### config.mk
export PLATFORM = asap7
export DESIGN_NAME = mem_bus_arbiter
export DESIGN_NICKNAME = d
export VERILOG_FILES = /design/src/rtl/mem_bus_pkg.sv /design/src/rtl/rr_arbiter2.sv /design/src/rtl/mem_bus_arbiter.sv
export SDC_FILE = /design/constraint.sdc
export NUM_CORES = 1
export LEC_CHECK = 0
export BUFFER_PORTS_ARGS = -buffer_cell BUFx4_ASAP7_75t_R
export CAP_MARGIN = 20
export CORE_AREA = 1.5 1.5 14.8 15
export CORNER = BC
export CTS_CLUSTER_SIZE = 28
export DETAILED_ROUTE_END_ITERATION = 12
export DIE_AREA = 0 0 16.3 16.5
export GPL_ROUTABILITY_DRIVEN = 0
export HOLD_SLACK_MARGIN = 6.0
export PLACE_DENSITY = 0.7
export SLEW_MARGIN = 0
export SYNTH_ARGS = -nofsm -noshare
export SYNTH_HDL_FRONTEND = slang
export SYNTH_SLANG_ARGS = --single-unit
### constraint.sdc
# times in ps, capacitances in fF
create_clock -name clock -period 190 [get_ports clock]
set_input_delay 9.5 -clock clock [delete_from_list [all_inputs] [get_ports clock]]
set_output_delay 9.5 -clock clock [all_outputs]
set_load 2 [all_outputs]
### src/rtl/mem_bus_pkg.sv
// mem_bus_pkg: shared widths, FSM encoding and change-record packing for mem_bus_arbiter
package mem_bus_pkg;
    localparam int ADDR_W = 16;
    localparam int DATA_W = 8;
    localparam int CHANGE_W = 1 + DATA_W + ADDR_W;
    typedef enum logic [1:0] {IDLE = 2'd0, BUSY = 2'd1, DONE = 2'd2} state_t;
    function automatic logic [CHANGE_W-1:0] pack_change(input logic [DATA_W-1:0] data, input logic [ADDR_W-1:0] addr);
        return {1'b1, data, addr};
    endfunction
endpackage

### src/rtl/rr_arbiter2.sv
// rr_arbiter2: combinational two-way round-robin pick
module rr_arbiter2 (
    input  logic req_0,
    input  logic req_1,
    input  logic last_served,
    output logic winner,
    output logic any_req
);
    assign any_req = req_0 | req_1;
    assign winner = (req_0 & req_1) ? ~last_served : req_1;
endmodule

### src/rtl/mem_bus_arbiter.sv
// mem_bus_arbiter: round-robin sharing of the memory port between two caches, with timeout and write change records
module mem_bus_arbiter #(
    parameter int ADDR_W = mem_bus_pkg::ADDR_W,
    parameter int DATA_W = mem_bus_pkg::DATA_W,
    parameter int TIMEOUT = 16
) (
    input  logic                     clock,
    input  logic                     reset,
    input  logic                     req_0,
    input  logic                     req_1,
    input  logic                     we_0,
    input  logic                     we_1,
    input  logic [ADDR_W-1:0]        addr_0,
    input  logic [ADDR_W-1:0]        addr_1,
    input  logic [DATA_W-1:0]        wdata_0,
    input  logic [DATA_W-1:0]        wdata_1,
    output logic                     gnt_0,
    output logic                     gnt_1,
    output logic                     done_0,
    output logic                     done_1,
    output logic                     err_0,
    output logic                     err_1,
    output logic [DATA_W-1:0]        rdata,
    output logic                     mem_req,
    output logic                     mem_we,
    output logic [ADDR_W-1:0]        mem_addr,
    output logic [DATA_W-1:0]        mem_wdata,
    input  logic [DATA_W-1:0]        mem_rdata,
    input  logic                     mem_ready,
    output logic [DATA_W+ADDR_W:0]   cache_change_0,
    output logic [DATA_W+ADDR_W:0]   cache_change_1
);
    import mem_bus_pkg::*;
    localparam int CW = 1 + DATA_W + ADDR_W;
    state_t state, state_d;
    logic last_served, last_d, winner, winner_d, pick, any_req;
    logic [7:0] timer, timer_d;
    logic gnt_0_d, gnt_1_d, done_0_d, done_1_d, err_0_d, err_1_d, mem_req_d, mem_we_d, finish;
    logic [DATA_W-1:0] rdata_d, mem_wdata_d;
    logic [ADDR_W-1:0] mem_addr_d;
    logic [CW-1:0] change_d, cc_0_d, cc_1_d;

    rr_arbiter2 u_rr (
        .req_0(req_0),
        .req_1(req_1),
        .last_served(last_served),
        .winner(pick),
        .any_req(any_req)
    );

    // mem_we/mem_addr/mem_wdata double as the latched request and hold through BUSY
    always_comb begin
        state_d = state;
        last_d = last_served;
        winner_d = winner;
        timer_d = timer;
        mem_req_d = mem_req;
        mem_we_d = mem_we;
        mem_addr_d = mem_addr;
        mem_wdata_d = mem_wdata;
        rdata_d = rdata;
        {gnt_0_d, gnt_1_d, done_0_d, done_1_d, err_0_d, err_1_d} = '0;
        cc_0_d = '0;
        cc_1_d = '0;
        finish = mem_ready || timer == 8'(TIMEOUT - 1);
        change_d = (mem_ready && mem_we) ? pack_change(mem_wdata, mem_addr) : '0;
        case (state)
            IDLE: if (any_req) begin
                state_d = BUSY;
                winner_d = pick;
                timer_d = '0;
                mem_req_d = 1'b1;
                mem_we_d = pick ? we_1 : we_0;
                mem_addr_d = pick ? addr_1 : addr_0;
                mem_wdata_d = pick ? wdata_1 : wdata_0;
                gnt_0_d = ~pick;
                gnt_1_d = pick;
            end
            BUSY: begin
                timer_d = timer + 8'd1;
                if (finish) begin
                    state_d = DONE;
                    mem_req_d = 1'b0;
                    done_0_d = ~winner;
                    done_1_d = winner;
                    err_0_d = ~winner & ~mem_ready;
                    err_1_d = winner & ~mem_ready;
                    rdata_d = (mem_ready && !mem_we) ? mem_rdata : rdata;
                    cc_0_d = winner ? '0 : change_d;
                    cc_1_d = winner ? change_d : '0;
                end
            end
            DONE: begin
                state_d = IDLE;
                last_d = winner;
            end
            default: state_d = IDLE;
        endcase
    end

    always_ff @(posedge clock or negedge reset) begin
        if (!reset) begin
            state <= IDLE;
            last_served <= 1'b1;
            winner <= 1'b0;
            timer <= '0;
            {gnt_0, gnt_1, done_0, done_1, err_0, err_1, mem_req, mem_we} <= '0;
            mem_addr <= '0;
            mem_wdata <= '0;
            rdata <= '0;
            cache_change_0 <= '0;
            cache_change_1 <= '0;
        end else begin
            state <= state_d;
            last_served <= last_d;
            winner <= winner_d;
            timer <= timer_d;
            {gnt_0, gnt_1, done_0, done_1, err_0, err_1, mem_req, mem_we} <=
                {gnt_0_d, gnt_1_d, done_0_d, done_1_d, err_0_d, err_1_d, mem_req_d, mem_we_d};
            mem_addr <= mem_addr_d;
            mem_wdata <= mem_wdata_d;
            rdata <= rdata_d;
            cache_change_0 <= cc_0_d;
            cache_change_1 <= cc_1_d;
        end
    end
endmodule

## Yosys cells after proc, flatten, opt, wreduce, memory -nomap -nowiden

Cells that the tools add are included.
W data, S select, Z words.

| operators by class | value |
|---|---|
| add/subtract/negate cells | 1 |
| $mul | 0 |
| div/mod/pow operators | 0 |
| $lt $le $gt $ge | 0 |
| eq/ne operators | 5 |
| shift operators | 0 |
| multiplexer cells | 31 |
| bitwise operators | 8 |
| reductions and logical operators | 11 |

Operator list:

| operator | count |
|---|---|
| $mux W25 | 7 |
| $mux W1 | 16 |
| $mux W16 | 1 |
| $mux W8 | 2 |
| $pmux W8 S2 | 1 |
| $add A8 B1 Y8 const B | 1 |
| $eq A8 B4 Y1 const B | 1 |
| $reduce_and A2 Y1 | 3 |
| $reduce_and A3 Y1 | 2 |
| $mux W2 | 2 |
| $ne A2 B2 Y1 const B | 2 |
| $not A1 Y1 | 4 |
| $pmux W2 S2 | 1 |
| $and A1 B1 Y1 | 3 |
| $eq A2 B1 Y1 const B | 1 |
| $eq A2 B2 Y1 const B | 1 |
| $logic_and A1 B1 Y1 | 2 |
| $logic_not A2 Y1 | 1 |
| $pmux W1 S2 | 1 |
| $reduce_bool A2 Y1 | 1 |
| $logic_not A1 Y1 | 1 |
| $logic_or A1 B1 Y1 | 1 |
| $or A1 B1 Y1 | 1 |

| word-level totals | value |
|---|---|
| register bits after elaboration | 102 |
| latch bits | 0 |
| bits in writable memories | 0 |
| ROM bits | 0 |
| output and inout bits | 90 |
| memories kept | 0 |

## Longest topological paths before layout

Gate-level depths: netlist of the first run.

| depth | value |
|---|---|
| depth in word-level cells | 5 |
| mapped depth | 6 |
| gate-level depth less buffers | 4 |

## By module

A second synthesis of the first run with hierarchy kept.

| unflattened totals | value |
|---|---|
| cell total of the unflattened synthesis | 446 |
| area, all modules | 65.100 sq um |

Modules (own cells, without submodules):

| module | times used | cells an instance | area each (sq um) | seq. area each (sq um) |
|---|---|---|---|---|
| mem_bus_arbiter | 1 | 443 | 64.837 | 38.666 |
| rr_arbiter2 | 1 | 3 | 0.262 | 0.000 |

## Worst setup path after synthesis of the first run

OpenSTA, ideal clock, no wires.

| path | value |
|---|---|
| path kind | register to register |
| from | register state[0] |
| to | register cache_change_1[15] |
| library setup time | 15.1 ps |
| data arrival time | 174.2 ps |
| data required time | 174.9 ps |
| setup slack | 0.7 ps |
| stages on the path, launching flop included | 7 |
| path through | DFFASRHQNx1 > INVx2 > NAND2x1 > OR4x1 > BUFx3 > BUFx3 > NOR2x1 |

| between the ends | value |
|---|---|
| cells in the longest elaborated chain, start to end | 2 |

Ends and longest elaborated chain:

| what | line | source |
|---|---|---|
| from (decl) | mem_bus_arbiter.sv:35 | `state_t state, state_d;` |
| from (signal assigned) | mem_bus_arbiter.sv:114 | `state <= state_d;` |
| $eq A2 B1 Y1 | mem_bus_arbiter.sv:67 | `case (state)` |
| $mux W25 | mem_bus_arbiter.sv:67 |  |
| named net cc_1_d[15] | mem_bus_arbiter.sv:41 | `logic [CW-1:0] change_d, cc_0_d, cc_1_d;` |
| to (signal assigned) | mem_bus_arbiter.sv:112 | `cache_change_1 <= '0;` |
| to (signal assigned) | mem_bus_arbiter.sv:124 | `cache_change_1 <= cc_1_d;` |
| to (decl) | mem_bus_arbiter.sv:31 | `output logic [DATA_W+ADDR_W:0] cache_change_1` |

The timed path passes the listed nets, and every way through them passes these cells.
A chain may end at the register's enable or synchronous reset.

## Worst setup path in the final report of the first run

| path | value |
|---|---|
| from | register last_served |
| to | register mem_addr[9] |

| between the ends | value |
|---|---|
| cells in the longest elaborated chain, start to end | 3 |

Ends and longest elaborated chain:

| what | line | source |
|---|---|---|
| from (decl) | mem_bus_arbiter.sv:36 | `logic last_served, last_d, winner, winner_d, pick, any_req;` |
| from (signal assigned) | mem_bus_arbiter.sv:115 | `last_served <= last_d;` |
| $not A1 Y1 | rr_arbiter2.sv:10 | `assign winner = (req_0 & req_1) ? ~last_served : req_1;` |
| $mux W1 | rr_arbiter2.sv:10 |  |
| $mux W16 | mem_bus_arbiter.sv:74 | `mem_addr_d = pick ? addr_1 : addr_0;` |
| to (signal assigned) | mem_bus_arbiter.sv:120 | `mem_addr <= mem_addr_d;` |
| to (decl) | mem_bus_arbiter.sv:26 | `output logic [ADDR_W-1:0] mem_addr,` |

No other way between the ends.

==> impl_metrics.py, run 1 <==
metrics = {
    "cells_and_area": {
        "final_common_cell": "BUFx4",
        "syn2layout_area_growth_pct": 59.81,
        "final_util_pct": 55.13,
        "diodes": 0,
        "nFillCells": 853,
        "drive_gt1_share_pct": 49.31,
        "final_cell_mix": "BUFx4 (161), BUFx2 (157), INVx1 (103)",
        "fin_area_um2": 96.88,
        "num-nets-final": 855,
    },
    "global_route": {
        "grt_overflow": 0,
        "grt_pass1_wl_mm": 2.454,
        "grt_max_degree": 45,
        "grt_pass1_vias": 5043,
        "grt_usage_pct": 7.222,
    },
    "sta": {
        "skew_ps": 3.420,
        "relSlewSlack_pct": 59.02,
        "max_clock_freq_mhz": 5378,
        "worstMarginPinSlew_ps": 131.1,
        "period_minus_slack_ps": 185.9,
        "fin_crit_sh_pct": 97.87,
        "drv_slew": 0,
        "rsz0062_at_grt": "no",
        "setup_viol": 0,
        "hold_viol_final": 0,
        "tns_ps": 0,
    },
    "logic_synthesis": {
        "synthArstFlopShare_pct": 100.0,
        "seq_area_frac_synth_pct": 63.78,
        "avgSynthCellArea_um2": 0.1625,
        "yosysUniqueCellTypes": 29,
        "synth_ff_type": "DFFASRHQNx1",
        "syn_inst": 373,
        "synthesis.area_um2": 60.62,
        "synth_seq_cells": 102,
        "yosysWarnings": 1,
    },
    "detailed_routing": {
        "remaining_drc_errors": 0,
        "vias": 5048,
        "drt_iter0_drc": 104,
        "firstDrtPassIters": 4,
        "ant_nets": 0,
        "wl_mm": 1.608,
        "post_drt_wl_per_cell_um": 1.797,
        "via_per_inst": 5.640,
    },
    "worst_hold_path": {
        "hp-class": "input pin to flip-flop",
        "min_from": "req_1",
        "hold_path_end": "gnt_0",
        "hold_depth": 3,
    },
    "cts": {
        "clk_latency_ps": 50,
        "clk_path_buf_depth": 2,
        "cts.sinks": 102,
        "postCtsSetupRepairBufs": 0,
        "clk_pin_slew_ps": 22,
        "ctsRootBufferMaster": "BUFx4",
        "cts_buffers": 9,
        "cts_tree": "done",
        "htree_levels": 3,
    },
    "setup_path": {
        "crit_chain": "OA21x2, AND3x1, BUFx3, AO222x2, BUFx2",
        "worstPathMaxFanout": 14,
        "r2r_start": "last_served",
        "cp.buffers_inverters": 2,
        "ff2ff_setup_slack_ps": 4,
        "ff2ff_path_depth": 5,
        "critPathSlowestCell": "DFFASRHQNx1",
        "critPathKind": "flip-flop to flip-flop",
        "end_kind": "flip-flop",
        "slowest_delay_ps": 58,
        "cp.required_ps": 227,
        "arrival_ps": 223,
        "critical_path.top_delay_family": "flip-flops",
        "cp-start-kind": "flip-flop",
        "rr_endpoint": "mem_addr[9]",
    },
    "placed_design": {
        "portBuffers": 152,
        "dp_hpwl_mm": 1.117,
        "place_area_um2": 83.60,
    },
    "run": {
        "cap_violations": 0,
    },
    "die": {
        "die_h_um": 16.50,
        "rows": 49,
        "dieWidth_um": 16.30,
        "start_util_pct": 34.50,
        "dieArea_um2": 269.0,
        "ios": 153,
        "coreArea_um2": 175.7,
    },
    "power_and_ir_drop": {
        "power_leakage_nw": 44.23,
        "peakVddDrop_v": 0.006209,
        "p_per_area_nw_per_um2": 30870,
    },
    "status": {
        "status": "finished, final reports clean",
    },
}
-- state kept, by name, indices dropped and copies added, names as in the netlist, 2 cells and up --
signal,cells
state,2
cache_change_1,25
cache_change_0,25
timer,8
mem_wdata,8
rdata,8
mem_addr,16
-- metal layers --
metal	GRT usage, %	wire [µm]	share of wire (%)
M2	13.99	514	32
M3	15.95	821	51
M4	2.029	160	10
M5	3.150	112	7.0
M6	0	0	0
M7	0	0	0
-- synth_stat cells (3+ instances only) --
cell	count	area, µm²
AO222x2	23	4.024
DFFASRHQNx1	102	38.67
AO21x1	14	1.225
BUFx3	8	0.6998
AND3x1	4	0.3499
OA211x2	5	0.5832
OR4x1	5	0.5103
INVx2	3	0.1750
INVx1	103	4.505
AND4x1	3	0.3062
NAND2x1	4	0.3499
NOR2x1	62	5.424
AND2x2	5	0.4374
OA21x2	9	0.9185
BUFx2	9	0.6561
-- worst max path at each step --
stage / from / to / slack, ps / cells after the start
detailed placement: timer[1] / timer[6] / 13 / 4
global route: last_served / mem_addr[9] / 2 / 5
CTS: state[1] / mem_addr[0] / 3 / 5
floorplan: state[0] / cache_change_1[15] / 0.7 / 6
finish: last_served / mem_addr[9] / 4 / 5
global placement: timer[1] / timer[6] / 14 / 4
-- cells by family after synthesis --
logic type / after synthesis / share of synthesized area [%]
AND/OR/NAND/NOR: 91 / 13.97
AO/OA/AOI/OAI: 54 / 11.69
flip-flops: 102 / 63.78
other: 1 / 0.07215
buffers and inverters: 123 / 9.957
XOR/XNOR: 2 / 0.5291
-- where the power goes --
group	internal [mW]	total (mW)	switching [mW]
sequential	0.909	1.10	0.193
clock	0.145	0.431	0.286
combinational	0.825	1.46	0.633
total	1.88	2.99	1.11
-- tightest hold or removal path, stage by stage --
cell,delay [ps]
BUFx4,17
OA21x2,19
NOR2x2,21
-- metrics by stage --
stage	cells	hold slack (ps)	setup slack (ps)	power, mW
after floorplan	474	-16.29	0.7188	1.855
after global placement	722	23.18	14.47	2.337
after detailed placement	722	22.76	13.20	2.355
after CTS	888	1.577	2.686	2.977
after global routing	895	7.996	2.493	3.096
final	895	7.581	4.053	2.991
-- cell type report --
class / count / area (µm²) / share of cell area [%]
tap: 98 / 2.858 / 2.950
multi-input combinational: 148 / 16.02 / 16.54
clock inverter: 6 / 0.7727 / 0.7976
timing repair buffer: 323 / 28.43 / 29.35
clock buffer: 10 / 0.9914 / 1.023
tie: 102 / 4.461 / 4.605
inverter: 106 / 4.680 / 4.831
sequential: 102 / 38.67 / 39.91
-- timing repair --
item	4_1_cts	5_1_grt
gates resized for setup	0	1
setup endpoints to repair	0	19
endpoints found under the hold margin	78	3
hold buffers	150	6
Note: power is estimated with default switching activity, not from simulation.
==> run 2: changes to the inputs <==
Settings changed: CORE_AREA 1.5 1.5 14.8 15 to 1.5 1.5 18.6 12, DIE_AREA 0 0 16.3 16.5 to 0 0 20.1 13.5.
==> impl_metrics.py, run 2 (synthesized netlist as in run 1, its figures left out) <==
metrics = {
    "status": {
        "status": "finished, final reports clean",
    },
    "cells_and_area": {
        "num-nets-final": 865,
        "syn2layout_area_growth_pct": 59.81,
        "finalNonFillerCells": 882,
        "diodes": 0,
        "nFillCells": 841,
        "final_common_cell": "BUFx4",
        "final_cell_mix": "BUFx4 (161), BUFx2 (160), INVx1 (103)",
        "drive_gt1_share_pct": 49.88,
        "register_area_um2": 38.67,
        "fin_area_um2": 96.88,
        "final_util_pct": 55.34,
        "multi_input_area_um2": 15.88,
        "top_regs": "cache_change_0 (25), cache_change_1 (25), mem_addr (16)",
    },
    "detailed_routing": {
        "ant_nets": 0,
        "remaining_drc_errors": 0,
        "post_drt_wl_per_cell_um": 1.912,
        "firstDrtPassIters": 4,
        "wl_mm": 1.686,
        "via_per_inst": 5.899,
        "drt_iter0_drc": 112,
        "vias": 5203,
    },
    "worst_hold_path": {
        "hp-class": "input pin to async pin",
    },
    "sta": {
        "drv_slew": 0,
        "skew_ps": 4.256,
        "hold_viol_final": 0,
        "max_clock_freq_mhz": 5397,
        "worstMarginPinSlew_ps": 151.6,
        "setup_viol": 0,
        "fin_crit_sh_pct": 97.52,
        "tns_ps": 0,
        "relSlewSlack_pct": 52.63,
        "period_minus_slack_ps": 185.3,
        "rsz0062_at_grt": "no",
    },
    "die": {
        "start_util_pct": 34.63,
        "die_h_um": 13.50,
        "rows": 38,
        "coreArea_um2": 175.1,
        "dieWidth_um": 20.10,
        "dieArea_um2": 271.4,
        "ios": 153,
    },
    "cts": {
        "htree_levels": 3,
        "cts.sinks": 102,
        "clk_latency_ps": 50,
        "clk_path_buf_depth": 2,
        "cts_buffers": 9,
        "cts_resized": 0,
        "cts_tree": "done",
        "clk_pin_slew_ps": 21,
        "ctsRootBufferMaster": "BUFx4",
    },
    "placed_design": {
        "portBuffers": 152,
        "dp_hpwl_mm": 1.174,
        "dp.cells": 706,
        "place_area_um2": 83.31,
    },
    "setup_path": {
        "end_kind": "flip-flop",
        "critPathSlowestCell": "DFFASRHQNx1",
        "crit_chain": "BUFx3, NAND3x2, NOR2x2, AO222x2, BUFx2",
        "critical_path.top_delay_family": "flip-flops",
        "critPathKind": "flip-flop to flip-flop",
        "slowest_delay_ps": 50,
        "worstPathMaxFanout": 24,
        "cp.required_ps": 236,
        "arrival_ps": 231,
        "cp.buffers_inverters": 2,
        "cp-start-kind": "flip-flop",
    },
    "global_route": {
        "grt_util_m4_pct": 3.802,
        "grt_pass1_vias": 5143,
        "use_m2_pct": 16.29,
        "grt_max_degree": 44,
        "grt_util_m3_pct": 14.87,
        "grt_usage_pct": 7.630,
        "grt_pass1_wl_mm": 2.643,
        "grt_overflow": 0,
        "busiest_layer": "M2",
    },
    "power_and_ir_drop": {
        "peakVddDrop_v": 0.007927,
        "p_per_area_nw_per_um2": 31350,
        "power_leakage_nw": 44.98,
    },
    "run": {
        "cap_violations": 0,
    },
}
run 2: changes by cell type in the layout (fill, tap and decap cells not counted), sizes merged:
cell     before  now
NOR2         64   63
INV         111  108
CKINVDC       1    0
BUF         333  347
run 2: tightest hold or removal path, stage by stage:
cell and delay [ps]:
BUFx2 10, BUFx2 11, BUFx2 11, BUFx4 19
BUFx6f 20
run 2: layout make-up:
cell class	count	share of cell area, %
tie	102	4.605
inverter	106	4.831
clock buffer	13	1.625
tap	76	2.287
clock inverter	2	0.1806
multi-input combinational	147	16.39
sequential	102	39.91
timing repair buffer	334	30.17
run 2: worst paths after layout:
kind,start,endpoint,slack [ps],cells past startpoint
setup / recovery,state[1],mem_addr[6],5,5
min in group clock,mem_rdata[2],rdata[2],10,5
max in group asynchronous,reset,last_served,98,5
setup reg to reg,state[1],mem_addr[6],5,5
hold / removal,reset,cache_change_0[2],10,5
hold reg to reg,mem_req,mem_req,40,1
run 2: metrics by stage:
step	total power [mW]	hold WS (ps)	setup slack (ps)
final	3.038	9.616	4.710
after global routing	3.145	7.129	2.138
after CTS	3.006	1.776	3.102
after detailed placement	2.372	27.24	10.57
after global placement	2.360	26.97	15.51
after floorplan	1.855	-16.29	0.7188
run 2: what timing repair did:
| action | 4_1_cts | 5_1_grt |
|---|---|---|
| endpoints found under the hold margin | 83 | 8 |
| hold buffers | 145 | 14 |
| endpoints found under the setup margin | 0 | 19 |
| setup buffers | 0 | 2 |
run 2: metal layers:
metal | wire length [µm] | part of all wire [%]
M2 | 602 | 36
M3 | 789 | 47
M4 | 199 | 12
M5 | 95 | 5.6
M6 | 0 | 0
M7 | 0 | 0
run 2: where the power goes:
group          switching, mW  internal (mW)  total (mW)
Sequential             0.196          0.909        1.11
Clock                  0.258          0.210       0.468
Combinational          0.640          0.824        1.46
Total                   1.09           1.94        3.04
==> run 3: changes to the inputs <==
Settings changed: CELL_PAD_IN_SITES_DETAIL_PLACEMENT set to 0, CELL_PAD_IN_SITES_GLOBAL_PLACEMENT set to 2, CORE_AREA 1.5 1.5 18.6 12 to 1.5 1.5 15.6 15.8, DIE_AREA 0 0 20.1 13.5 to 0 0 17.1 17.3, PLACE_DENSITY 0.7 to 0.87.
==> impl_metrics.py, run 3 (synthesized netlist as in run 1, its figures left out) <==
metrics = {
    "status": {
        "status": "finished, final reports clean",
    },
    "cells_and_area": {
        "drive_gt1_share_pct": 49.18,
        "syn2layout_area_growth_pct": 59.62,
        "num-nets-final": 853,
        "diodes": 0,
        "final_common_cell": "BUFx4",
        "nFillCells": 985,
        "top_regs": "cache_change_0 (25), cache_change_1 (25), mem_addr (16)",
        "final_cell_mix": "BUFx4 (161), BUFx2 (151), INVx1 (103)",
    },
    "detailed_routing": {
        "remaining_drc_errors": 0,
        "wl_mm": 1.605,
        "ant_nets": 0,
        "via_per_inst": 5.521,
        "post_drt_wl_per_cell_um": 1.785,
        "firstDrtPassIters": 4,
        "drt_iter0_drc": 117,
        "vias": 4963,
    },
    "sta": {
        "max_clock_freq_mhz": 5396,
        "rsz0062_at_grt": "yes",
        "period_minus_slack_ps": 185.3,
        "fin_crit_sh_pct": 97.53,
        "tns_ps": 0,
        "worstMarginPinSlew_ps": 90.07,
        "drv_slew": 0,
        "skew_ps": 3.648,
        "fin_ws_ps": 4.690,
        "relSlewSlack_pct": 71.85,
        "setup_viol": 0,
        "hold_viol_final": 0,
    },
    "power_and_ir_drop": {
        "power_leakage_nw": 44.34,
        "peakVddDrop_v": 0.007314,
        "p_per_area_nw_per_um2": 31300,
        "p_total_mw": 3.029,
    },
    "setup_path": {
        "crit_chain": "NAND3x2, NOR2x2, AO222x2, BUFx2",
        "slowest_delay_ps": 65,
        "critical_path.top_delay_family": "flip-flops",
        "critPathSlowestCell": "DFFASRHQNx1",
        "ff2ff_setup_slack_ps": 5,
        "arrival_ps": 233,
        "cp.buffers_inverters": 1,
        "worst-path-stages": 4,
        "critPathKind": "flip-flop to flip-flop",
        "cp.required_ps": 237,
        "rr_endpoint": "mem_wdata[6]",
        "ff2ff_path_depth": 4,
        "r2r_start": "state[1]",
        "worstPathMaxFanout": 24,
        "end_kind": "flip-flop",
        "cp-start-kind": "flip-flop",
    },
    "die": {
        "rows": 52,
        "dieWidth_um": 17.10,
        "start_util_pct": 30.75,
        "die_h_um": 17.30,
        "ios": 153,
        "dieArea_um2": 295.8,
        "coreArea_um2": 197.1,
    },
    "placed_design": {
        "portBuffers": 152,
        "pre_cts_slack_ps": 11.74,
        "dp_hpwl_mm": 1.154,
    },
    "run": {
        "cap_violations": 0,
    },
    "worst_hold_path": {
        "hp-class": "input pin to flip-flop",
        "hold_depth": 5,
        "min_from": "req_1",
        "hold_path_end": "mem_addr[14]",
    },
    "global_route": {
        "grt_max_degree": 45,
        "grt_pass1_vias": 4891,
        "grt_overflow": 0,
        "grt_pass1_wl_mm": 2.513,
        "grt_usage_pct": 6.642,
    },
    "cts": {
        "postCtsSetupRepairBufs": 0,
        "cts_resized": 0,
        "cts.sinks": 102,
        "cts_tree": "done",
        "clk_latency_ps": 50,
        "clk_path_buf_depth": 2,
        "htree_levels": 3,
        "cts_buffers": 9,
        "clk_pin_slew_ps": 22,
        "ctsRootBufferMaster": "BUFx4",
    },
}
-- run 3: changes by cell type in the layout (fill, tap and decap cells not counted) --
cell | before | now
BUFx2 | 160 | 151
BUFx3 | 21 | 16
INVx5 | 1 | 2
BUFx8 | 2 | 0
INVx4 | 0 | 3
BUFx6f | 2 | 3
-- run 3: worst max path at each step --
| stage | endpoint | slack, ps | from |
|---|---|---|---|
| finish | mem_wdata[6] | 5 | state[1] |
| global route | mem_addr[3] | -0.3 | state[1] |
| CTS | mem_addr[3] | 7 | state[1] |
| detailed placement | timer[6] | 12 | timer[1] |
| global placement | timer[6] | 14 | timer[1] |
| floorplan | cache_change_1[15] | 0.7 | state[0] |
-- run 3: metal layers --
metal	wire length (µm)	GRT usage, %	vias up	part of all wire (%)
M4	139	2.167	110	8.7
M2	557	13.57	2636	35
M1	-	-	1888	-
M3	821	14.02	329	51
M7	0	0	-	0
M5	86	2.587	0	5.4
M6	0	0	0	0
-- run 3: timing repair --
item                                    CTS  global route
endpoints found under the setup margin    0             1
hold buffers                            151             0
hold endpoints to repair                102             0
-- run 3: power breakdown --
group | switching (mW) | leakage, nW | total, mW | internal, mW
combinational | 0.631 | 32.2 | 1.46 | 0.833
sequential | 0.200 | 10.9 | 1.11 | 0.909
clock | 0.285 | 1.32 | 0.456 | 0.171
-- run 3: layout make-up --
cell class                      count  area [µm²]  area share, %
Sequential cell                   102       38.67          39.96
Timing Repair Buffer              322       28.36          29.31
Multi-Input combinational cell    147       15.88          16.41
Inverter                          106       4.680          4.837
Tie cell                          102       4.461          4.611
Tap cell                          104       3.033          3.134
Clock buffer                       10       1.152          1.190
Clock inverter                      6      0.5395         0.5575
-- run 3: worst min-delay path: cells and delay by family --
family	cells	cell delay, ps
compound gates	3	35
buf+inv	2	28
-- run 3: per-stage QoR --
step	hold WS, ps	utilization (%)	std cells	cell area [µm²]
2_1_floorplan	-16.29	-	474	65.04
3_3_place_gp	19.48	42.65	732	84.07
3_5_place_dp	19.63	42.65	732	84.07
4_1_cts	7.307	49.09	899	96.77
5_1_grt	8.455	49.09	899	96.77
6_report	9.900	49.09	899	96.77
